This design was run with a modified .lib file in place of the original IHP SG13G2 PDK's. Gate delays, capacitances and power were changed (see the excerpt below), so these are not the results of the original IHP SG13G2. The PDK's .lef, .gds and wire RC files are unchanged.

$ cat src/rtl/cook_timer_pkg.sv
// cook_timer_pkg
// Shared definitions for the cook timer: FSM state encoding, BCD digit
// limits used by the countdown, and the default prescaler length.
package cook_timer_pkg;

    typedef enum logic [1:0] {
        ST_IDLE = 2'd0,
        ST_SET  = 2'd1,
        ST_RUN  = 2'd2,
        ST_DONE = 2'd3
    } state_t;

    localparam logic [3:0] BCD_MAX         = 4'd9;
    localparam logic [3:0] SEC_TENS_RELOAD = 4'd5;

    localparam int TICKS_PER_SEC_DEFAULT = 1000;

endpackage

$ cat src/rtl/cook_timer_sec_prescaler.sv
// sec_prescaler
// Divides clk down to a one-cycle tick once per second of enabled time.
// The count holds while en is low, so a paused cook keeps its partial second.
// Ports:
//   clk   in   system clock
//   rst   in   asynchronous active-high reset
//   en    in   count enable (RUN with magnetron on)
//   clr   in   synchronous clear of the partial second
//   tick  out  high for the cycle in which the count wraps
module sec_prescaler
    import cook_timer_pkg::*;
#(
    parameter int TICKS_PER_SEC = TICKS_PER_SEC_DEFAULT
) (
    input  logic clk,
    input  logic rst,
    input  logic en,
    input  logic clr,
    output logic tick
);

    localparam int CW = (TICKS_PER_SEC > 1) ? $clog2(TICKS_PER_SEC) : 1;
    localparam logic [CW-1:0] LAST = CW'(TICKS_PER_SEC - 1);

    logic [CW-1:0] cnt_q;

    always_ff @(posedge clk or posedge rst) begin
        if (rst) begin
            cnt_q <= '0;
        end else if (clr) begin
            cnt_q <= '0;
        end else if (en) begin
            if (cnt_q == LAST) begin
                cnt_q <= '0;
            end else begin
                cnt_q <= cnt_q + CW'(1);
            end
        end
    end

    // Combinational so the decrement lands on the same edge as the wrap.
    assign tick = en && (cnt_q == LAST);

endmodule

$ cat src/rtl/cook_timer.sv
// cook_timer
// Keypad-loaded mm:ss countdown for the magnetron control path. Counts down
// once per second while the magnetron is on and raises timer_done at 00:00.
//
//   state | meaning
//   IDLE  | time is 0000, nothing to count
//   SET   | time nonzero, not counting (loaded or paused)
//   RUN   | counting down
//   DONE  | cook completed, timer_done high
//
// Ports:
//   clk, rst             clock, asynchronous active-high reset
//   clearn               active-low synchronous clear (highest priority)
//   digit_valid, digit   keypad strobe and BCD key value
//   mag_on               magnetron state from the magnetron controller
//   timer_done, running  registered status (DONE / RUN)
//   min_tens..sec_ones   registered BCD display digits
module cook_timer
    import cook_timer_pkg::*;
#(
    parameter int TICKS_PER_SEC = TICKS_PER_SEC_DEFAULT
) (
    input  logic       clk,
    input  logic       rst,
    input  logic       clearn,
    input  logic       digit_valid,
    input  logic [3:0] digit,
    input  logic       mag_on,
    output logic       timer_done,
    output logic       running,
    output logic [3:0] min_tens,
    output logic [3:0] min_ones,
    output logic [3:0] sec_tens,
    output logic [3:0] sec_ones
);

    state_t      state_q;
    logic [15:0] time_q;
    logic        tick;
    logic        digit_accept;
    logic [15:0] time_shifted;
    logic [15:0] time_dec;

    // Seconds may hold 60-99 as entered; they simply count down from there.
    // Only a borrow out of seconds reloads sec_tens to 5.
    function automatic logic [15:0] bcd_dec(input logic [15:0] t);
        logic [3:0] mt, mo, st, so;
        mt = t[15:12];
        mo = t[11:8];
        st = t[7:4];
        so = t[3:0];
        if (t != 16'h0000) begin
            if (so != 4'd0) begin
                so = so - 4'd1;
            end else begin
                so = BCD_MAX;
                if (st != 4'd0) begin
                    st = st - 4'd1;
                end else begin
                    st = SEC_TENS_RELOAD;
                    if (mo != 4'd0) begin
                        mo = mo - 4'd1;
                    end else begin
                        mo = BCD_MAX;
                        mt = mt - 4'd1;
                    end
                end
            end
        end
        return {mt, mo, st, so};
    endfunction

    assign digit_accept = digit_valid && !mag_on && (digit <= BCD_MAX);
    assign time_shifted = {time_q[11:0], digit};
    assign time_dec     = bcd_dec(time_q);

    sec_prescaler #(
        .TICKS_PER_SEC(TICKS_PER_SEC)
    ) u_prescaler (
        .clk (clk),
        .rst (rst),
        .en  ((state_q == ST_RUN) && mag_on),
        .clr (!clearn || digit_accept),
        .tick(tick)
    );

    always_ff @(posedge clk or posedge rst) begin
        if (rst) begin
            state_q    <= ST_IDLE;
            time_q     <= 16'h0000;
            timer_done <= 1'b0;
            running    <= 1'b0;
        end else if (!clearn) begin
            state_q    <= ST_IDLE;
            time_q     <= 16'h0000;
            timer_done <= 1'b0;
            running    <= 1'b0;
        end else if (digit_accept) begin
            time_q     <= time_shifted;
            state_q    <= (time_shifted != 16'h0000) ? ST_SET : ST_IDLE;
            timer_done <= 1'b0;
            running    <= 1'b0;
        end else begin
            case (state_q)
                ST_IDLE: begin
                    // Magnetron on with nothing loaded: finish at once so it drops.
                    if (mag_on) begin
                        state_q    <= ST_DONE;
                        timer_done <= 1'b1;
                    end
                end
                ST_SET: begin
                    if (mag_on) begin
                        state_q <= ST_RUN;
                        running <= 1'b1;
                    end
                end
                ST_RUN: begin
                    if (!mag_on) begin
                        state_q <= ST_SET;
                        running <= 1'b0;
                    end else if (tick) begin
                        time_q <= time_dec;
                        if (time_dec == 16'h0000) begin
                            state_q    <= ST_DONE;
                            running    <= 1'b0;
                            timer_done <= 1'b1;
                        end
                    end
                end
                default: begin
                    state_q <= ST_DONE;
                end
            endcase
        end
    end

    assign min_tens = time_q[15:12];
    assign min_ones = time_q[11:8];
    assign sec_tens = time_q[7:4];
    assign sec_ones = time_q[3:0];

endmodule

$ cat config.mk
export PLATFORM = ihp-sg13g2
export DESIGN_NAME = cook_timer
export DESIGN_NICKNAME = d
export VERILOG_FILES = /design/src/rtl/cook_timer_pkg.sv /design/src/rtl/cook_timer_sec_prescaler.sv /design/src/rtl/cook_timer.sv
export SDC_FILE = /design/constraint.sdc
export NUM_CORES = 1
export LEC_CHECK = 0
export BUFFER_PORTS_ARGS = -buffer_cell sg13g2_buf_2
export CAP_MARGIN = 20
export CORE_MARGIN = 22
export CORE_UTILIZATION = 55
export DETAILED_ROUTE_END_ITERATION = 16
export LIB_FILES = /design/modified/sg13g2_stdcell_typ_1p20V_25C.lib
export PLACE_DENSITY = 0.87
export SKIP_CTS_REPAIR_TIMING = 1
export SLEW_MARGIN = 20
export SYNTH_ARGS = -nofsm -noshare
export SYNTH_HDL_FRONTEND = slang
export SYNTH_SLANG_ARGS = --single-unit
$ cat constraint.sdc
create_clock -name clk -period 1.9 [get_ports clk]
set_input_delay 0.19 -clock clk [delete_from_list [all_inputs] [get_ports clk]]
set_output_delay 0.19 -clock clk [all_outputs]
set_load 0.05 [all_outputs]
$ cat ihp-sg13g2_excerpts/config.mk
# Some lines of ihp-sg13g2/config.mk
# A value set with ?= is a default, which the design's own settings replace.
export DONT_USE_CELLS += \
sg13g2_lgcp_1 \
sg13g2_sighold \
sg13g2_slgcp_1 \
sg13g2_dfrbp_2
export IO_PLACER_V ?= Metal2
export IO_PLACER_H ?= Metal3
export MIN_ROUTING_LAYER    ?= Metal2
export MAX_ROUTING_LAYER    ?= Metal5
$ cat ihp-sg13g2_excerpts/tech.lef
# Some lines of ihp-sg13g2/lef/sg13g2_tech.lef
LAYER Metal2
  TYPE ROUTING ;
  DIRECTION VERTICAL ;
  PITCH 0.48 ;
  WIDTH 0.20 ;
END Metal2
LAYER Metal3
  TYPE ROUTING ;
  DIRECTION HORIZONTAL ;
  PITCH 0.42 ;
  WIDTH 0.20 ;
END Metal3
LAYER Metal4
  TYPE ROUTING ;
  DIRECTION VERTICAL ;
  PITCH 0.48 ;
  WIDTH 0.20 ;
END Metal4
LAYER Metal5
  TYPE ROUTING ;
  DIRECTION HORIZONTAL ;
  PITCH 0.42 ;
  WIDTH 0.20 ;
END Metal5
# Some lines of ihp-sg13g2/lef/sg13g2_stdcell.lef
SITE CoreSite
  CLASS CORE ;
  SIZE 0.48 BY 3.78 ;
END CoreSite
$ cat ihp-sg13g2_excerpts/setRC.tcl
# Some lines of ihp-sg13g2/setRC.tcl
# kohm/um and pF/um, for estimates until the routed wires are extracted.
set_layer_rc -layer Metal2 -resistance 2.53519E-03 -capacitance 1.69121E-04
set_layer_rc -layer Metal3 -resistance 1.54329E-03 -capacitance 1.82832E-04
set_layer_rc -layer Metal4 -resistance 6.31424E-04 -capacitance 1.66454E-04
set_layer_rc -layer Metal5 -resistance 6.84051E-04 -capacitance 8.57431E-05
set_wire_rc -signal -resistance 2.07259E-03 -capacitance 1.73072E-04
set_wire_rc -clock -resistance 2.48603E-03 -capacitance 1.44812E-04
$ cat ihp-sg13g2_excerpts/modified/cells.lib
/* modified .lib (not the original values) */
/* Excerpt of the modified library that the flow read. It holds, for a selection of cell families,
   the type with the most total area after synthesis (run 1). It also covers part of the worst setup
   path after layout (run 1). Delay tables are given for some arcs of that path, cut to the rows and
   columns near its slews and loads. The other tables are samples, cut to their first index points.
   Other cells, attributes and tables are omitted. */
/* /design/modified/sg13g2_stdcell_typ_1p20V_25C.lib (modified) */
library (sg13g2_stdcell_typ_1p20V_25C) {
  delay_model : table_lookup;
  capacitive_load_unit (1,pf);
  leakage_power_unit : "1pW";
  time_unit : "1ns";
  voltage_unit : "1V";
  input_threshold_pct_fall : 50;
  input_threshold_pct_rise : 50;
  nom_voltage : 1.2;
  output_threshold_pct_fall : 50;
  output_threshold_pct_rise : 50;
  slew_lower_threshold_pct_fall : 20;
  slew_lower_threshold_pct_rise : 20;
  slew_upper_threshold_pct_fall : 80;
  slew_upper_threshold_pct_rise : 80;
  power_lut_template (POWER_7x7ds1) {
    variable_1 : input_transition_time;
    variable_2 : total_output_net_capacitance;
  }
  lu_table_template (TIMING_DELAY_7x7ds1) {
    variable_1 : input_net_transition;
    variable_2 : total_output_net_capacitance;
  }
  power_lut_template (passive_POWER_7x1ds1) {
    variable_1 : input_transition_time;
  }
  cell (sg13g2_a21oi_1) {
    area : 9.072;
    cell_leakage_power : 48.0803;
    pin (Y) {
      direction : "output";
      function : "!((A1*A2)+B1)";
      timing () {
        related_pin : "A1";
        timing_sense : negative_unate;
        timing_type : combinational;
        cell_rise (TIMING_DELAY_7x7ds1) {
          index_1 ("0.0186, 0.0966");
          index_2 ("0.001, 0.0234");
          values ( \
            "0.0637979, 0.243036", \
            "0.098801, 0.28718" \
          );
        }
      }
      internal_power () {
        related_pin : "B1";
        rise_power (POWER_7x7ds1) {
          index_1 ("0.0186, 0.0966, 0.174");
          index_2 ("0.001, 0.0234, 0.039");
          values ( \
            "0.00244731, 0.00293559, 0.00289055", \
            "0.00238244, 0.00266401, 0.00271643", \
            "0.00255049, 0.00258047, 0.00264541" \
          );
        }
      }
    }
    pin (A1) {
      direction : "input";
      capacitance : 0.00253169;
      rise_capacitance : 0.00250817;
      fall_capacitance : 0.00255521;
    }
    pin (A2) {
      direction : "input";
      capacitance : 0.00256157;
      rise_capacitance : 0.00260049;
      fall_capacitance : 0.00252265;
    }
    pin (B1) {
      direction : "input";
      capacitance : 0.00241776;
      rise_capacitance : 0.00247699;
      fall_capacitance : 0.00235854;
    }
  }
  cell (sg13g2_and2_1) {
    area : 9.072;
    cell_leakage_power : 61.9245;
    pin (X) {
      direction : "output";
      function : "(A*B)";
      timing () {
        related_pin : "A";
        timing_sense : positive_unate;
        timing_type : combinational;
        cell_rise (TIMING_DELAY_7x7ds1) {
          index_1 ("0.0186, 0.0966");
          index_2 ("0.001, 0.0234");
          values ( \
            "0.0543639, 0.110767", \
            "0.0807595, 0.137961" \
          );
        }
      }
    }
    pin (A) {
      direction : "input";
      capacitance : 0.00239001;
      rise_capacitance : 0.00239171;
      fall_capacitance : 0.0023883;
    }
    pin (B) {
      direction : "input";
      capacitance : 0.00238395;
      rise_capacitance : 0.00243413;
      fall_capacitance : 0.00233378;
    }
  }
  cell (sg13g2_buf_2) {
    area : 9.072;
    pin (X) {
      direction : "output";
      function : "A";
      timing () {
        related_pin : "A";
        timing_sense : positive_unate;
        timing_type : combinational;
        cell_fall (TIMING_DELAY_7x7ds1) {
          index_1 ("0.0186, 0.0966, 0.174");
          index_2 ("0.001, 0.0468");
          values ( \
            "0.0872982, 0.175272", \
            "0.13918, 0.229013", \
            "0.17329, 0.265847" \
          );
        }
      }
    }
    pin (A) {
      direction : "input";
      capacitance : 0.00240972;
      rise_capacitance : 0.00244996;
      fall_capacitance : 0.00236948;
    }
  }
  cell (sg13g2_buf_8) {
    area : 23.5872;
    cell_leakage_power : 263.222;
    pin (X) {
      direction : "output";
      function : "A";
    }
    pin (A) {
      direction : "input";
      capacitance : 0.00788052;
      rise_capacitance : 0.00801214;
      fall_capacitance : 0.0077489;
    }
  }
  cell (sg13g2_dfrbpq_1) {
    area : 48.9888;
    cell_leakage_power : 245.048;
    pin (Q) {
      direction : "output";
      function : "IQ";
      timing () {
        related_pin : "CLK";
        timing_sense : non_unate;
        timing_type : rising_edge;
        cell_fall (TIMING_DELAY_7x7ds1) {
          index_1 ("0.0186, 0.0966");
          index_2 ("0.0234, 0.039, 0.0648");
          values ( \
            "0.326224, 0.38022, 0.46934", \
            "0.385091, 0.439301, 0.528374" \
          );
        }
      }
    }
    pin (CLK) {
      direction : "input";
      capacitance : 0.00202187;
      rise_capacitance : 0.00216763;
      fall_capacitance : 0.00185181;
      internal_power () {
        rise_power (passive_POWER_7x1ds1) {
          index_1 ("0.0186, 0.0966");
          values ( \
            "0.0124829, 0.0120464" \
          );
        }
      }
    }
    pin (D) {
      direction : "input";
      capacitance : 0.00103632;
      rise_capacitance : 0.00102896;
      fall_capacitance : 0.0010437;
    }
    pin (RESET_B) {
      direction : "input";
      capacitance : 0.00371326;
      rise_capacitance : 0.00372051;
      fall_capacitance : 0.00370722;
    }
    ff (IQ,IQN) {
      clear : "RESET_B'";
      clocked_on : "CLK";
      next_state : "D";
    }
  }
  cell (sg13g2_inv_1) {
    area : 5.4432;
    cell_leakage_power : 27.7214;
    pin (Y) {
      direction : "output";
      function : "!(A)";
      timing () {
        related_pin : "A";
        timing_sense : negative_unate;
        timing_type : combinational;
        cell_rise (TIMING_DELAY_7x7ds1) {
          index_1 ("0.0186, 0.0966, 0.174");
          index_2 ("0.001, 0.0234, 0.039");
          values ( \
            "0.01748, 0.0721624, 0.108916", \
            "0.0338584, 0.108272, 0.146491", \
            "0.0420404, 0.136876, 0.179551" \
          );
        }
      }
    }
    pin (A) {
      direction : "input";
      capacitance : 0.00226529;
      rise_capacitance : 0.00230617;
      fall_capacitance : 0.00222441;
    }
  }
  cell (sg13g2_mux2_1) {
    area : 18.144;
    cell_leakage_power : 110.853;
    pin (X) {
      direction : "output";
      function : "(!S*A0)+(S*A1)";
      timing () {
        related_pin : "A0";
        timing_sense : positive_unate;
        timing_type : combinational;
        cell_rise (TIMING_DELAY_7x7ds1) {
          index_1 ("0.0186, 0.0966");
          index_2 ("0.001, 0.0234");
          values ( \
            "0.0917597, 0.173782", \
            "0.133007, 0.215416" \
          );
        }
      }
    }
    pin (A0) {
      direction : "input";
      capacitance : 0.00241908;
      rise_capacitance : 0.00245602;
      fall_capacitance : 0.00238213;
    }
    pin (A1) {
      direction : "input";
      capacitance : 0.00250961;
      rise_capacitance : 0.0025464;
      fall_capacitance : 0.00247282;
    }
    pin (S) {
      direction : "input";
      capacitance : 0.00439377;
      rise_capacitance : 0.00443403;
      fall_capacitance : 0.00435351;
    }
  }
  cell (sg13g2_nand2_1) {
    area : 7.2576;
    cell_leakage_power : 42.2477;
    pin (Y) {
      direction : "output";
      function : "!(A*B)";
    }
    pin (A) {
      direction : "input";
      capacitance : 0.00308795;
      rise_capacitance : 0.00313257;
      fall_capacitance : 0.00304332;
    }
    pin (B) {
      direction : "input";
      capacitance : 0.00318659;
      rise_capacitance : 0.00331275;
      fall_capacitance : 0.00306041;
    }
  }
  cell (sg13g2_nand2b_1) {
    area : 9.072;
    pin (Y) {
      direction : "output";
      function : "!(!A_N*B)";
      timing () {
        related_pin : "A_N";
        timing_sense : positive_unate;
        timing_type : combinational;
        cell_rise (TIMING_DELAY_7x7ds1) {
          index_1 ("0.0966, 0.174");
          index_2 ("0.001, 0.0234");
          values ( \
            "0.119618, 0.212079", \
            "0.149065, 0.242372" \
          );
        }
      }
    }
    pin (A_N) {
      direction : "input";
      capacitance : 0.00239913;
      rise_capacitance : 0.00243115;
      fall_capacitance : 0.00236712;
    }
    pin (B) {
      direction : "input";
      capacitance : 0.00323715;
      rise_capacitance : 0.00336377;
      fall_capacitance : 0.00311053;
    }
  }
  cell (sg13g2_nor2_1) {
    area : 7.2576;
    cell_leakage_power : 43.1202;
    pin (Y) {
      direction : "output";
      function : "!(A+B)";
    }
    pin (A) {
      direction : "input";
      capacitance : 0.00331434;
      rise_capacitance : 0.00328328;
      fall_capacitance : 0.00334541;
    }
    pin (B) {
      direction : "input";
      capacitance : 0.00318178;
      rise_capacitance : 0.00326212;
      fall_capacitance : 0.00310142;
    }
  }
  cell (sg13g2_nor4_1) {
    area : 10.8864;
    pin (Y) {
      direction : "output";
      function : "!(A+B+C+D)";
      timing () {
        related_pin : "D";
        timing_sense : negative_unate;
        timing_type : combinational;
        cell_rise (TIMING_DELAY_7x7ds1) {
          index_1 ("0.0186, 0.0966");
          index_2 ("0.001, 0.0234");
          values ( \
            "0.0577387, 0.275954", \
            "0.0775497, 0.29659" \
          );
        }
      }
    }
    pin (A) {
      direction : "input";
      capacitance : 0.00325556;
      rise_capacitance : 0.00321812;
      fall_capacitance : 0.00329299;
    }
    pin (B) {
      direction : "input";
      capacitance : 0.00327327;
      rise_capacitance : 0.00326332;
      fall_capacitance : 0.00328321;
    }
    pin (C) {
      direction : "input";
      capacitance : 0.00323984;
      rise_capacitance : 0.00325493;
      fall_capacitance : 0.00322474;
    }
    pin (D) {
      direction : "input";
      capacitance : 0.00308752;
      rise_capacitance : 0.00318766;
      fall_capacitance : 0.0029874;
    }
  }
  cell (sg13g2_o21ai_1) {
    area : 9.072;
    cell_leakage_power : 96.2464;
    pin (Y) {
      direction : "output";
      function : "!((A1+A2)*B1)";
      timing () {
        related_pin : "A1";
        timing_sense : negative_unate;
        timing_type : combinational;
        cell_rise (TIMING_DELAY_7x7ds1) {
          index_1 ("0.0186, 0.0966");
          index_2 ("0.001, 0.0234");
          values ( \
            "0.0614942, 0.205737", \
            "0.0877204, 0.235549" \
          );
        }
      }
      internal_power () {
        related_pin : "B1";
        rise_power (POWER_7x7ds1) {
          index_1 ("0.0186, 0.0966, 0.174");
          index_2 ("0.001, 0.0234, 0.039");
          values ( \
            "0.00157079, 0.00204713, 0.00204006", \
            "0.00142854, 0.00182821, 0.00186435", \
            "0.00156606, 0.00169404, 0.00182051" \
          );
        }
      }
    }
    pin (A1) {
      direction : "input";
      capacitance : 0.00289953;
      rise_capacitance : 0.00297919;
      fall_capacitance : 0.00281987;
    }
    pin (A2) {
      direction : "input";
      capacitance : 0.00287292;
      rise_capacitance : 0.00303368;
      fall_capacitance : 0.00271215;
    }
    pin (B1) {
      direction : "input";
      capacitance : 0.00276028;
      rise_capacitance : 0.00283767;
      fall_capacitance : 0.00268289;
    }
  }
  cell (sg13g2_or4_1) {
    area : 14.5152;
    cell_leakage_power : 50.8847;
    pin (X) {
      direction : "output";
      function : "(A+B+C+D)";
      timing () {
        related_pin : "C";
        timing_sense : positive_unate;
        timing_type : combinational;
        cell_fall (TIMING_DELAY_7x7ds1) {
          index_1 ("0.0186, 0.0966, 0.174");
          index_2 ("0.001, 0.0234, 0.039");
          values ( \
            "0.161251, 0.245291, 0.285832", \
            "0.186109, 0.270769, 0.311145", \
            "0.206834, 0.292322, 0.332748" \
          );
        }
      }
    }
    pin (A) {
      direction : "input";
      capacitance : 0.00263961;
      rise_capacitance : 0.00265304;
      fall_capacitance : 0.00262617;
    }
    pin (B) {
      direction : "input";
      capacitance : 0.00254709;
      rise_capacitance : 0.0025829;
      fall_capacitance : 0.0025113;
    }
    pin (C) {
      direction : "input";
      capacitance : 0.00251368;
      rise_capacitance : 0.00256568;
      fall_capacitance : 0.00246169;
    }
    pin (D) {
      direction : "input";
      capacitance : 0.00242994;
      rise_capacitance : 0.0025363;
      fall_capacitance : 0.00232357;
    }
  }
  cell (sg13g2_xor2_1) {
    area : 14.5152;
    cell_leakage_power : 77.6231;
    pin (X) {
      direction : "output";
      function : "(A^B)";
      timing () {
        related_pin : "A";
        timing_sense : non_unate;
        timing_type : combinational;
        cell_rise (TIMING_DELAY_7x7ds1) {
          index_1 ("0.0186, 0.0966");
          index_2 ("0.001, 0.0234, 0.039");
          values ( \
            "0.0822167, 0.266934, 0.393446", \
            "0.122275, 0.313274, 0.440198" \
          );
        }
      }
    }
    pin (A) {
      direction : "input";
      capacitance : 0.00551546;
      rise_capacitance : 0.0055811;
      fall_capacitance : 0.0054498;
    }
    pin (B) {
      direction : "input";
      capacitance : 0.00493019;
      rise_capacitance : 0.0050081;
      fall_capacitance : 0.00485227;
    }
  }
}
The following results are with the modified .lib, not the original.
## The excerpt's cells in the synthesized netlist (run 1)

Instances and area:

| cell | number | area of all instances (um^2) |
|---|---|---|
| dfrbpq_1 | 30 | 1,469.7 |
| o21ai_1 | 28 | 254.0 |
| a21oi_1 | 24 | 217.7 |
| nor2_1 | 27 | 196.0 |
| nand2_1 | 21 | 152.4 |
| mux2_1 | 5 | 90.7 |
| nor4_1 | 8 | 87.1 |
| nand2b_1 | 8 | 72.6 |
| or4_1 | 5 | 72.6 |
| xor2_1 | 5 | 72.6 |
| buf_8 | 3 | 70.8 |
| inv_1 | 8 | 43.5 |
| and2_1 | 2 | 18.1 |
| buf_2 | 2 | 18.1 |
| other types (18) | 68 | 751.1 |
| all cells | 244 | 3,587.0 |

## Worst setup path after layout (run 1), arc by arc

With extracted wires. A load is pins plus wire; the timer also models wire resistance, so a delay can differ from the table's value at that load.

| start of the path | value |
|---|---|
| kind | reg-to-reg |
| launch clock arrival | 0.3255 ns |

Arc by arc:

| cell | timing arc | edge in and out | wire delay to the input (ns) | slew at the input (ns) | load capacitance (pF) | cell delay (ns) |
|---|---|---|---|---|---|---|
| dfrbpq_1 | CLK to Q | rise to fall | 0.0000 | 0.0528 | 0.0245 | 0.3557 |
| or4_1 | C to X | fall to fall | 0.0001 | 0.1260 | 0.0271 | 0.2882 |
| or4_1 | C to X | fall to fall | 0.0004 | 0.1113 | 0.0166 | 0.2492 |
| o21ai_1 | A1 to Y | fall to rise | 0.0001 | 0.0848 | 0.0052 | 0.1115 |
| nand4_1 | D to Y | rise to fall | 0.0001 | 0.0986 | 0.0050 | 0.1984 |
| buf_2 | A to X | fall to fall | 0.0001 | 0.1639 | 0.0118 | 0.1905 |
| nor4_1 | D to Y | fall to rise | 0.0002 | 0.0505 | 0.0064 | 0.1181 |
| nand2b_1 | A_N to Y | rise to rise | 0.0001 | 0.1416 | 0.0028 | 0.1442 |

| at the end point | value |
|---|---|
| arrival | 1.9824 ns |
| required time | 2.0388 ns |
| slack | 0.0564 ns |

The following results are with the modified .lib, not the original.
==> results of run 1 <==
==> metrics by stage <==
step	power (mW)	hold slack, ps	setup WS [ps]	TNS (ps)	std cells
2_1_floorplan	1.22	354	17.3	0	244
3_3_place_gp	1.28	454	130	0	295
3_5_place_dp	1.29	473	93.1	0	295
4_1_cts	1.64	117	64.4	0	311
5_1_grt	1.70	109	-16.3	-48.1	314
6_report	1.64	129	56.4	0	314
==> cell families (layout without fill, tap and decap cells) <==
group / after synthesis / after routing / share of synthesized area, %
XOR/XNOR: 8 / 8 / 3.24
multiplexers: 5 / 5 / 2.53
flip-flops: 30 / 30 / 41.0
AND/OR/NAND/NOR: 118 / 118 / 30.4
AO/OA/AOI/OAI: 62 / 62 / 16.9
buffers and inverters: 21 / 91 / 5.92
==> routing by layer <==
layer / track usage, % / vias up / routed length (µm)
Metal2: 18.8 / 932 / 3970
Metal5: 0 / - / 17
Metal4: 0.0608 / 3 / 557
Metal3: 11.1 / 102 / 3380
Metal1: - / 1034 / -
==> worst max-delay path: cells and delay by family, from the launching register on <==
family                 cells  cell delay (ps)
AO/OA/AOI/OAI              1              110
flip-flops                 1              360
buffers and inverters      1              190
AND/OR/NAND/NOR            5             1000
==> registers in the layout, indices dropped and copies added (netlist names) <==
| register | cells |
|---|---|
| state_q | 2 |
| time_q | 16 |
| running | 1 |
| u_prescaler.cnt_q | 10 |
| timer_done | 1 |
==> power by group <==
part | switching, mW | internal [mW]
logic | 0.174 | 0.0894
clock network | 0.141 | 0.219
registers | 0.0202 | 1.00
==> cell usage in the layout (no fill, tap or decap), types with 3 or more instances in the layout <==
master	synthesis	final
sg13g2_nor2_1	27	27
sg13g2_nand2b_1	8	8
sg13g2_or4_1	5	5
sg13g2_nor4_2	2	4
sg13g2_a21oi_1	24	24
sg13g2_nand2_1	21	21
sg13g2_inv_1	8	8
sg13g2_nor2b_1	5	5
sg13g2_mux2_1	5	5
sg13g2_buf_1	5	44
sg13g2_or2_1	4	4
sg13g2_o21ai_1	28	28
sg13g2_buf_4	3	9
sg13g2_nand3b_1	5	5
sg13g2_xnor2_1	3	3
sg13g2_nand4_1	6	6
sg13g2_xor2_1	5	5
sg13g2_nor4_1	8	6
sg13g2_nor3_1	10	10
sg13g2_nand3_1	10	10
sg13g2_dfrbpq_1	30	29
sg13g2_buf_2	2	30
sg13g2_a221oi_1	6	6
==> worst paths after layout <==
path                                                        from                               end  slack (ps)  depth (start not counted)
worst max register to register             time_q[2]$_DFFE_PP0P_            state_q[0]$_DFFE_PP0P_          60                          7
worst min register to register  u_prescaler.cnt_q[2]$_DFFE_PP0P_  u_prescaler.cnt_q[2]$_DFFE_PP0P_         520                          2
max in group asynchronous                                    rst             time_q[6]$_DFFE_PP0P_        1210                          3
min in group asynchronous                                    rst            time_q[15]$_DFFE_PP0P_         240                          2
worst min-delay path                                      clearn               running$_DFFE_PP0P_         130                          3
worst max-delay path                       time_q[2]$_DFFE_PP0P_            state_q[0]$_DFFE_PP0P_          60                          7
==> area by class of cell <==
type,instances,share of cell area (%)
clock buffer,16,4.36
inverter,8,1.05
multi-input combinational,193,46.3
sequential,30,35.3
timing repair buffer,67,13.0
==> impl_metrics.json, run 1 <==
{
  "status": "finished clean",
  "worst_setup_path_start_kind": "flip-flop",
  "clk_path_buf_depth": 2,
  "port_buffers": 26,
  "period_minus_slack_ps": 1840,
  "yosys_warnings": 1,
  "grt_antenna_before_repair": 0,
  "n_antenna_cell": 0,
  "worst_slew_margin_rel_pct": 87.9,
  "die_height_um": 125,
  "num_rows": 21,
  "arrival_time_at_the_worst_endpoint_ps": 1980,
  "synth_seq_cells": 30,
  "synth_seq_area_share_pct": 41.0,
  "clock_tree.root_cell": "sg13g2_buf_4",
  "skew_pair_late_insertion_delay_ps": 330,
  "num-nets-final": 318,
  "max_clock_freq_mhz": 542,
  "grt_start_max_net_pins": 9,
  "final_clock_skew_ps": 6.04,
  "grt_pass1_vias": 2066,
  "worst_hold_path_type": "in2reg",
  "power-per-cell-area_nw_per_um2": 395,
  "register_area_um2": 1470,
  "synth_ff_type": "sg13g2_dfrbpq_1",
  "dr_vias_cell": 6.60,
  "drc_errors": 0,
  "floorplan.die_area_um2": 15600,
  "synthesis.nets": 253,
  "drv.max_cap_violation_count": 0,
  "critical-path-top-cell-by-count": "sg13g2_or4_1",
  "final_min_period_over_clock_period_pct": 97.0,
  "setup-violations-final": 0,
  "crit_slowest_cell": "sg13g2_dfrbpq_1",
  "crit_end_category": "flip-flop",
  "finalHoldViolations": 0,
  "pin_count": 27,
  "yosysUniqueCellTypes": 32,
  "cts.sink_count": 30,
  "layout.core_utilization_pct": 65.1,
  "worst_slew_pin_slew_ps": 303,
  "report.final.slew_viol_count": 0,
  "post_detailed_route_wirelength_per_cell_um": 25.2,
  "grt.overflow.total": 0,
  "worstPathRequired_ps": 2040,
  "synth.largest_area_cell": "sg13g2_dfrbpq_1",
  "synth.cells.most_frequent": "sg13g2_dfrbpq_1, sg13g2_o21ai_1, sg13g2_nor2_1",
  "postLayoutCellArea_um2": 4160,
  "cts-htree-levels": 3,
  "placement.cell_area_um2": 3930,
  "cts_tree": "done",
  "setup_cp_type": "reg2reg",
  "critPathMaxFanout": 6,
  "cts.reportedPaths.clkPinSlew_ps": 50,
  "floorplan.initialDensity_pct": 56.0,
  "postSynthAreaPerCell_um2": 14.7,
  "num_vias": 2071,
  "total_area_of_multi_input_combinational_cells_um2": 1930,
  "drive_above_1_share_pct": 15.6,
  "globalplace.congestion": 0.517,
  "tritoncts.num_buffers": 9,
  "grt_pass1_wl_um": 12700,
  "drt_pass1_iterations": 4,
  "nWellTaps": 0,
  "netlist_top_cells_area": "sg13g2_dfrbpq_1, sg13g2_o21ai_1, sg13g2_a21oi_1, sg13g2_nor2_1, sg13g2_nand2_1",
  "post_synth_inst_count": 244,
  "first_iter_violations": 208,
  "crit_path_cell_trace": "or4_1 -> or4_1 -> o21ai_1 -> nand4_1 -> buf_2 -> nor4_1 -> nand2b_1",
  "grt.total_usage_pct": 7.24,
  "max_fanout_violation_count": 0,
  "layout.filler_cells": 363,
  "critical_path.max_stage_delay_ps": 360,
  "ant_nets": 0,
  "detail_route.wirelength_um": 7920,
  "worst_ir_drop_vdd_mv": 4.86,
  "synth_to_final_area_change_pct": 16.1,
  "cellLeakagePower_nw": 71.4,
  "core_region_area_um2": 6400,
  "synth_top_cell_area_share_pct": 41.0,
  "die-width_um": 125,
  "dp_hpwl_um": 5990,
  "most_numerous_cell_in_the_yosys_netlist": "sg13g2_dfrbpq_1",
  "synth.cell_area_um2": 3590
}
Power figures use the tool's default switching activity.
==> run 2, diff against run 1 <==
Settings changed: ABC_AREA from default to 1.
The following results are with the modified .lib, not the original.
==> run 2 against run 1 <==
Net effect: total power grew 59%; clock-buffer cell count shrank 5; maximum frequency grew 0.91%; wire length shrank 11%; global-route usage shrank 0.85 points; largest power group unchanged; via count shrank 2.0%; largest cell class unchanged; critical endpoint unchanged; critical path depth grew 10; hold slack gained 13 ps; sequential power grew 20%.
==> impl_metrics.json, run 2 <==
{
  "report.final.slew_viol_count": 0,
  "synth_top_cell_area_share_pct": 41.2,
  "num_rows": 21,
  "max_clock_freq_mhz": 547,
  "p_sw_share_pct": 34.8,
  "post_detailed_route_wirelength_per_cell_um": 20.2,
  "crit_slowest_cell": "sg13g2_dfrbpq_2",
  "synth_seq_area_share_pct": 41.2,
  "power.sequential.fraction_pct": 46.9,
  "port_buffers": 26,
  "worst_hold_path_type": "in2reg",
  "postSynthAreaPerCell_um2": 12.3,
  "worst_slew_pin_slew_ps": 307,
  "cellLeakagePower_nw": 72.0,
  "grt_pass1_vias": 1839,
  "skew_pair_late_insertion_delay_ps": 340,
  "final_critical_path_setup_slack_ps": 73.0,
  "cts_tree": "done",
  "clock_power_share_pct": 12.3,
  "drc_errors": 0,
  "power.switching_mw": 0.908,
  "die-width_um": 125,
  "grt_antenna_before_repair": 0,
  "floorplan.initialDensity_pct": 56.0,
  "p_int_mw": 1.70,
  "reg2reg_setup_slack_ps": 70,
  "num-nets-final": 358,
  "pin_count": 27,
  "synth.largest_area_cell": "sg13g2_dfrbpq_1",
  "comb_power_share_pct": 40.7,
  "period_minus_slack_ps": 1830,
  "route.layer.metal2.wl_um": 3970,
  "dr_vias_cell": 5.81,
  "synth_seq_cells": 30,
  "arrival_time_at_the_worst_endpoint_ps": 1990,
  "globalplace.congestion": 0.486,
  "synth_to_final_area_change_pct": 15.9,
  "post-place-ws_ps": 101,
  "detail_route.wirelength_um": 7060,
  "total_area_of_multi_input_combinational_cells_um2": 1700,
  "core_region_area_um2": 6360,
  "critPathMaxFanout": 6,
  "post_synth_inst_count": 290,
  "final_cell_mix": "sg13g2_nor2_1, sg13g2_inv_1, sg13g2_o21ai_1",
  "yosys_warnings": 1,
  "grt.total_usage_pct": 6.39,
  "yosysUniqueCellTypes": 22,
  "drv.max_cap_violation_count": 0,
  "floorplan.die_area_um2": 15500,
  "largest-register": "time_q",
  "cts.sink_count": 30,
  "n_antenna_cell": 0,
  "grt_start_max_net_pins": 9,
  "dp_hpwl_um": 5440,
  "register_area_um2": 1480,
  "worst_ir_drop_vdd_mv": 3.14,
  "tritoncts.num_buffers": 9,
  "grt_setup_unrepaired": "true",
  "crit_end_category": "flip-flop",
  "cts-htree-levels": 3,
  "reg.largest.list": "time_q: 16 flops, u_prescaler.cnt_q: 10 flops, state_q: 2 flops",
  "cts.reportedPaths.clkPinSlew_ps": 50,
  "worstPathRequired_ps": 2060,
  "final_min_period_over_clock_period_pct": 96.2,
  "final_common_cell": "sg13g2_nor2_1",
  "max_fanout_violation_count": 0,
  "power-per-cell-area_nw_per_um2": 631,
  "worst_setup_path_start_kind": "flip-flop",
  "die_height_um": 125,
  "setup_total_negative_slack_ps": 0,
  "ant_nets": 0,
  "finalHoldViolations": 0,
  "most_numerous_cell_in_the_yosys_netlist": "sg13g2_nor2_1",
  "num_vias": 2029,
  "placement.cell_area_um2": 3870,
  "setup_cp_type": "reg2reg",
  "setup-violations-final": 0,
  "status": "finished clean",
  "grt.overflow.total": 0,
  "grt_pass1_wl_um": 11000,
  "synth.cells.most_frequent": "sg13g2_nor2_1, sg13g2_inv_1, sg13g2_o21ai_1",
  "layout.filler_cells": 352,
  "final_clock_skew_ps": 6.48,
  "netlist_top_cells_area": "sg13g2_dfrbpq_1, sg13g2_nor2_1, sg13g2_inv_1, sg13g2_o21ai_1, sg13g2_a21oi_1",
  "clk_path_buf_depth": 2,
  "drt_pass1_iterations": 4,
  "drive_above_1_share_pct": 20.1,
  "dr_wl_metal3_um": 2750,
  "first_iter_violations": 116,
  "layout.core_utilization_pct": 65.0,
  "critical_path.max_stage_delay_ps": 310,
  "synth_ff_type": "sg13g2_dfrbpq_1",
  "nWellTaps": 0,
  "crit_path_cell_trace": "nor3_2 -> inv_2 -> nor3_2 -> inv_2 -> nor4_2 -> inv_2 -> nor4_2 -> nor2_1 -> nor2_1 -> nand2_2 -> nor3_2 -> nor2b_1 -> nor2b_2 -> nor2b_2 -> nor2b_2 -> nor2b_1 -> nor2_2",
  "synthesis.nets": 299,
  "synth.cell_area_um2": 3570,
  "clock_tree.root_cell": "sg13g2_buf_4",
  "postLayoutCellArea_um2": 4130,
  "worst_slew_margin_rel_pct": 87.7,
  "max_reg_flops": 16,
  "metal4WireLength_um": 341
}
## run 2: cell types whose count changed after synthesis, sizes merged, moves of 7 or more
| cell | before | now |
|---|---|---|
| nor4 | 10 | 3 |
| nor2 | 28 | 78 |
| buf | 13 | 5 |
| nand2b | 8 | 0 |
| nor3 | 10 | 25 |
| nand2 | 22 | 9 |
| inv | 8 | 66 |
| nand3 | 10 | 2 |
## run 2: final timing paths
kind,from,endpoint,depth (start not counted)
setup / recovery,time_q[0]$_DFFE_PP0P_,state_q[0]$_DFFE_PP0P_,17
hold / removal,mag_on,state_q[1]$_DFFE_PP0P_,3
setup reg to reg,time_q[0]$_DFFE_PP0P_,state_q[0]$_DFFE_PP0P_,17
hold reg to reg,timer_done$_DFFE_PP0P_,timer_done$_DFFE_PP0P_,2
max in group asynchronous,rst,time_q[14]$_DFFE_PP0P_,3
min in group asynchronous,rst,time_q[1]$_DFFE_PP0P_,2
## run 2: cells by family after synthesis
family / after synthesis / share of synthesized area, %
AO/OA/AOI/OAI: 59 / 15.4
XOR/XNOR: 2 / 0.814
buffers and inverters: 71 / 11.7
flip-flops: 30 / 41.2
AND/OR/NAND/NOR: 128 / 30.9
## run 2: metrics by stage
stage,power (mW),hold WS (ps),instances
after floorplan,1.97,355,290
after global routing,2.77,118,349
after global placement,2.19,390,326
after detailed placement,2.21,392,326
after CTS,2.53,127,337
final,2.61,141,349
## run 2: power by group through the flow
| stage | Clock [mW] | Combinational, mW | Sequential [mW] |
|---|---|---|---|
| 5_1_grt | 0.363 | 1.17 | 1.23 |
| 6_report | 0.321 | 1.06 | 1.22 |
| 3_5_place_dp | 0 | 0.972 | 1.24 |
| 2_1_floorplan | 0 | 0.582 | 1.39 |
| 4_1_cts | 0.330 | 0.979 | 1.23 |
| 3_3_place_gp | 0 | 0.957 | 1.23 |
## run 2: layout make-up
type / instances / area share [%]
multi-input cells: 189 / 41.1
clock buffers: 11 / 3.51
repair buffers: 53 / 10.5
inverters: 66 / 9.00
flip-flops and latches: 30 / 35.9
## run 2: worst max-delay path, delay by kind of cell, from the launching register on
family | cells | cell delay, ps
flip-flops | 1 | 310
AND/OR/NAND/NOR | 14 | 1170
buffers and inverters | 3 | 160
## run 2: per-layer routing
metal	up-vias	share of wire, %	GRT usage (%)
Metal5	-	0	0
Metal4	0	4.8	0.213
Metal3	84	39	9.47
Metal2	888	56	16.8
Metal1	1057	-	-
==> run 3, diff against run 2 <==
Settings changed: CELL_PAD_IN_SITES_DETAIL_PLACEMENT from default to 1, CELL_PAD_IN_SITES_GLOBAL_PLACEMENT from default to 1, CORE_MARGIN 22 to 20, CORE_UTILIZATION 55 to 45, CTS_BUF_LIST from default to sg13g2_buf_4 sg13g2_buf_8, PLACE_DENSITY 0.87 to 0.93.
The following results are with the modified .lib, not the original.
==> run 3 against run 2 <==
Net effect: final cell count grew 0.29%; sequential share of layout area down 0.40 points; critical path depth rose by 1; largest cell class unchanged; highest routed layer unchanged.
==> impl_metrics.json, run 3 (synthesis gave the netlist of run 2 again) <==
{
  "die_height_um": 129,
  "placement.cell_area_um2": 3900,
  "report.final.slew_viol_count": 0,
  "num_vias": 2044,
  "drc_errors": 0,
  "clock_tree.root_cell": "sg13g2_buf_4",
  "critPathMaxFanout": 5,
  "max_fanout_violation_count": 0,
  "postLayoutCellArea_um2": 4160,
  "grt.total_usage_pct": 6.93,
  "tritoncts.num_buffers": 9,
  "grt_antenna_before_repair": 0,
  "drive_above_1_share_pct": 20.3,
  "n_antenna_cell": 0,
  "clk_path_buf_depth": 2,
  "globalplace.congestion": 0.495,
  "grt.overflow.total": 0,
  "drv.max_cap_violation_count": 0,
  "worst_ir_drop_vdd_mv": 3.29,
  "cts_tree": "done",
  "skew_pair_late_insertion_delay_ps": 340,
  "floorplan.initialDensity_pct": 48.3,
  "status": "finished clean",
  "drt_pass1_iterations": 4,
  "floorplan.die_area_um2": 16600,
  "power-per-cell-area_nw_per_um2": 643,
  "crit_slowest_cell": "sg13g2_dfrbpq_2",
  "post_detailed_route_wirelength_per_cell_um": 22.9,
  "die-width_um": 129,
  "critical_path.max_stage_delay_ps": 330,
  "final_common_cell": "sg13g2_nor2_1",
  "dr_vias_cell": 5.84,
  "worst-path-buf-inv": 5,
  "num_rows": 22,
  "worst_setup_path_start_kind": "flip-flop",
  "crit_path_cell_trace": "nor3_2 -> inv_2 -> nor3_2 -> inv_4 -> nor4_2 -> inv_2 -> nor4_2 -> buf_8 -> inv_4 -> o21ai_1 -> nand2_2 -> nor3_2 -> nor2b_1 -> nor2b_2 -> nor2b_2 -> nor2b_2 -> nor2b_2 -> nor2_2",
  "cellLeakagePower_nw": 82.6,
  "core_region_area_um2": 7380,
  "worst_slew_pin_slew_ps": 286,
  "dr_wl_metal3_um": 3170,
  "final_cell_mix": "sg13g2_nor2_1, sg13g2_inv_1, sg13g2_o21ai_1",
  "worst_slew_margin_rel_pct": 88.6,
  "max_reg_flops": 16,
  "route.layer.metal2.wl_um": 4620,
  "layout.filler_cells": 572,
  "grt_pass1_wl_um": 12500,
  "grt_setup_unrepaired": "true",
  "largest-register": "time_q",
  "cts.reportedPaths.clkPinSlew_ps": 50,
  "crit_end_category": "flip-flop",
  "max_clock_freq_mhz": 541,
  "first_iter_violations": 115,
  "period_minus_slack_ps": 1850,
  "critical-path-top-cell-by-count": "sg13g2_nor2b_2",
  "pin_count": 27,
  "setup_cp_type": "reg2reg",
  "synth_to_final_area_change_pct": 16.8,
  "crit_family": "simple AND/OR/NAND/NOR gates",
  "nWellTaps": 0,
  "reg.largest.list": "time_q: 16 flops, u_prescaler.cnt_q: 10 flops, state_q: 2 flops",
  "cts-htree-levels": 3,
  "register_area_um2": 1480,
  "detail_route.wirelength_um": 8000,
  "ant_nets": 0,
  "port_buffers": 26,
  "total_area_of_multi_input_combinational_cells_um2": 1710,
  "worst_hold_path_type": "in2reg",
  "grt_start_max_net_pins": 9,
  "cts.sink_count": 30,
  "final_min_period_over_clock_period_pct": 97.2,
  "worstPathRequired_ps": 2060,
  "setup_total_negative_slack_ps": 0,
  "num-nets-final": 359,
  "metal4WireLength_um": 213,
  "dp_hpwl_um": 6330,
  "arrival_time_at_the_worst_endpoint_ps": 2010,
  "final_clock_skew_ps": 5.46,
  "grt_pass1_vias": 1999,
  "setup-violations-final": 0,
  "finalHoldViolations": 0
}
==> run 3: cell types whose count changed in the layout (fill, tap and decap cells not counted), sizes merged <==
cell and delta:
buf -1, inv +2
==> run 3: through the flow <==
step | hold WS [ps] | power (mW) | utilization (%) | cells | setup slack [ps]
after floorplan | 355 | 1.97 | - | 290 | 102
after global placement | 389 | 2.22 | 52.8 | 330 | 73.0
after detailed placement | 399 | 2.24 | 52.8 | 330 | 25.2
after CTS | 133 | 2.57 | 54.7 | 341 | -1.76
after global routing | 147 | 2.85 | 56.4 | 350 | -91.0
final | 145 | 2.68 | 56.4 | 350 | 52.3
==> run 3: worst reg2reg max path, stage by stage (launching register included) <==
cell	delay [ps]
sg13g2_dfrbpq_2	330
sg13g2_nor3_2	90
sg13g2_inv_2	40
sg13g2_nor3_2	120
sg13g2_inv_4	50
sg13g2_nor4_2	140
sg13g2_inv_2	50
sg13g2_nor4_2	150
sg13g2_buf_8	190
sg13g2_inv_4	30
sg13g2_o21ai_1	40
sg13g2_nand2_2	110
sg13g2_nor3_2	100
sg13g2_nor2b_1	50
sg13g2_nor2b_2	50
sg13g2_nor2b_2	40
sg13g2_nor2b_2	50
sg13g2_nor2b_2	30
sg13g2_nor2_2	30
==> run 3: metal layers <==
metal | GRT usage (%) | vias up | share of wire [%]
Metal4 | 0 | 0 | 2.7
Metal1 | - | 1058 | -
Metal3 | 9.91 | 39 | 40
Metal2 | 18.9 | 947 | 58
Metal5 | 0 | - | 0
==> run 3: cell type report <==
class                           count  area share (%)
Sequential cell                    30            35.5
Inverter                           66            9.11
Timing Repair Buffer               54            11.0
Clock buffer                        9            3.14
Clock inverter                      2           0.261
Multi-Input combinational cell    189            41.0
==> run 3: path summary, 6_finish.rpt <==
kind	startpoint	end	slack, ps	depth (start not counted)
min in group asynchronous	rst	u_prescaler.cnt_q[9]$_DFFE_PP0P_	260	2
setup / recovery	time_q[0]$_DFFE_PP0P_	state_q[0]$_DFFE_PP0P_	50	18
max in group asynchronous	rst	running$_DFFE_PP0P_	1210	3
hold reg to reg	timer_done$_DFFE_PP0P_	timer_done$_DFFE_PP0P_	420	2
hold / removal	clearn	u_prescaler.cnt_q[0]$_DFFE_PP0P_	150	3
setup reg to reg	time_q[0]$_DFFE_PP0P_	state_q[0]$_DFFE_PP0P_	50	18
==> run 3: where the power goes <==
part | internal [mW] | switching, mW | total, mW
registers | 1.15 | 0.0692 | 1.22
logic | 0.390 | 0.746 | 1.14
clock network | 0.180 | 0.136 | 0.317
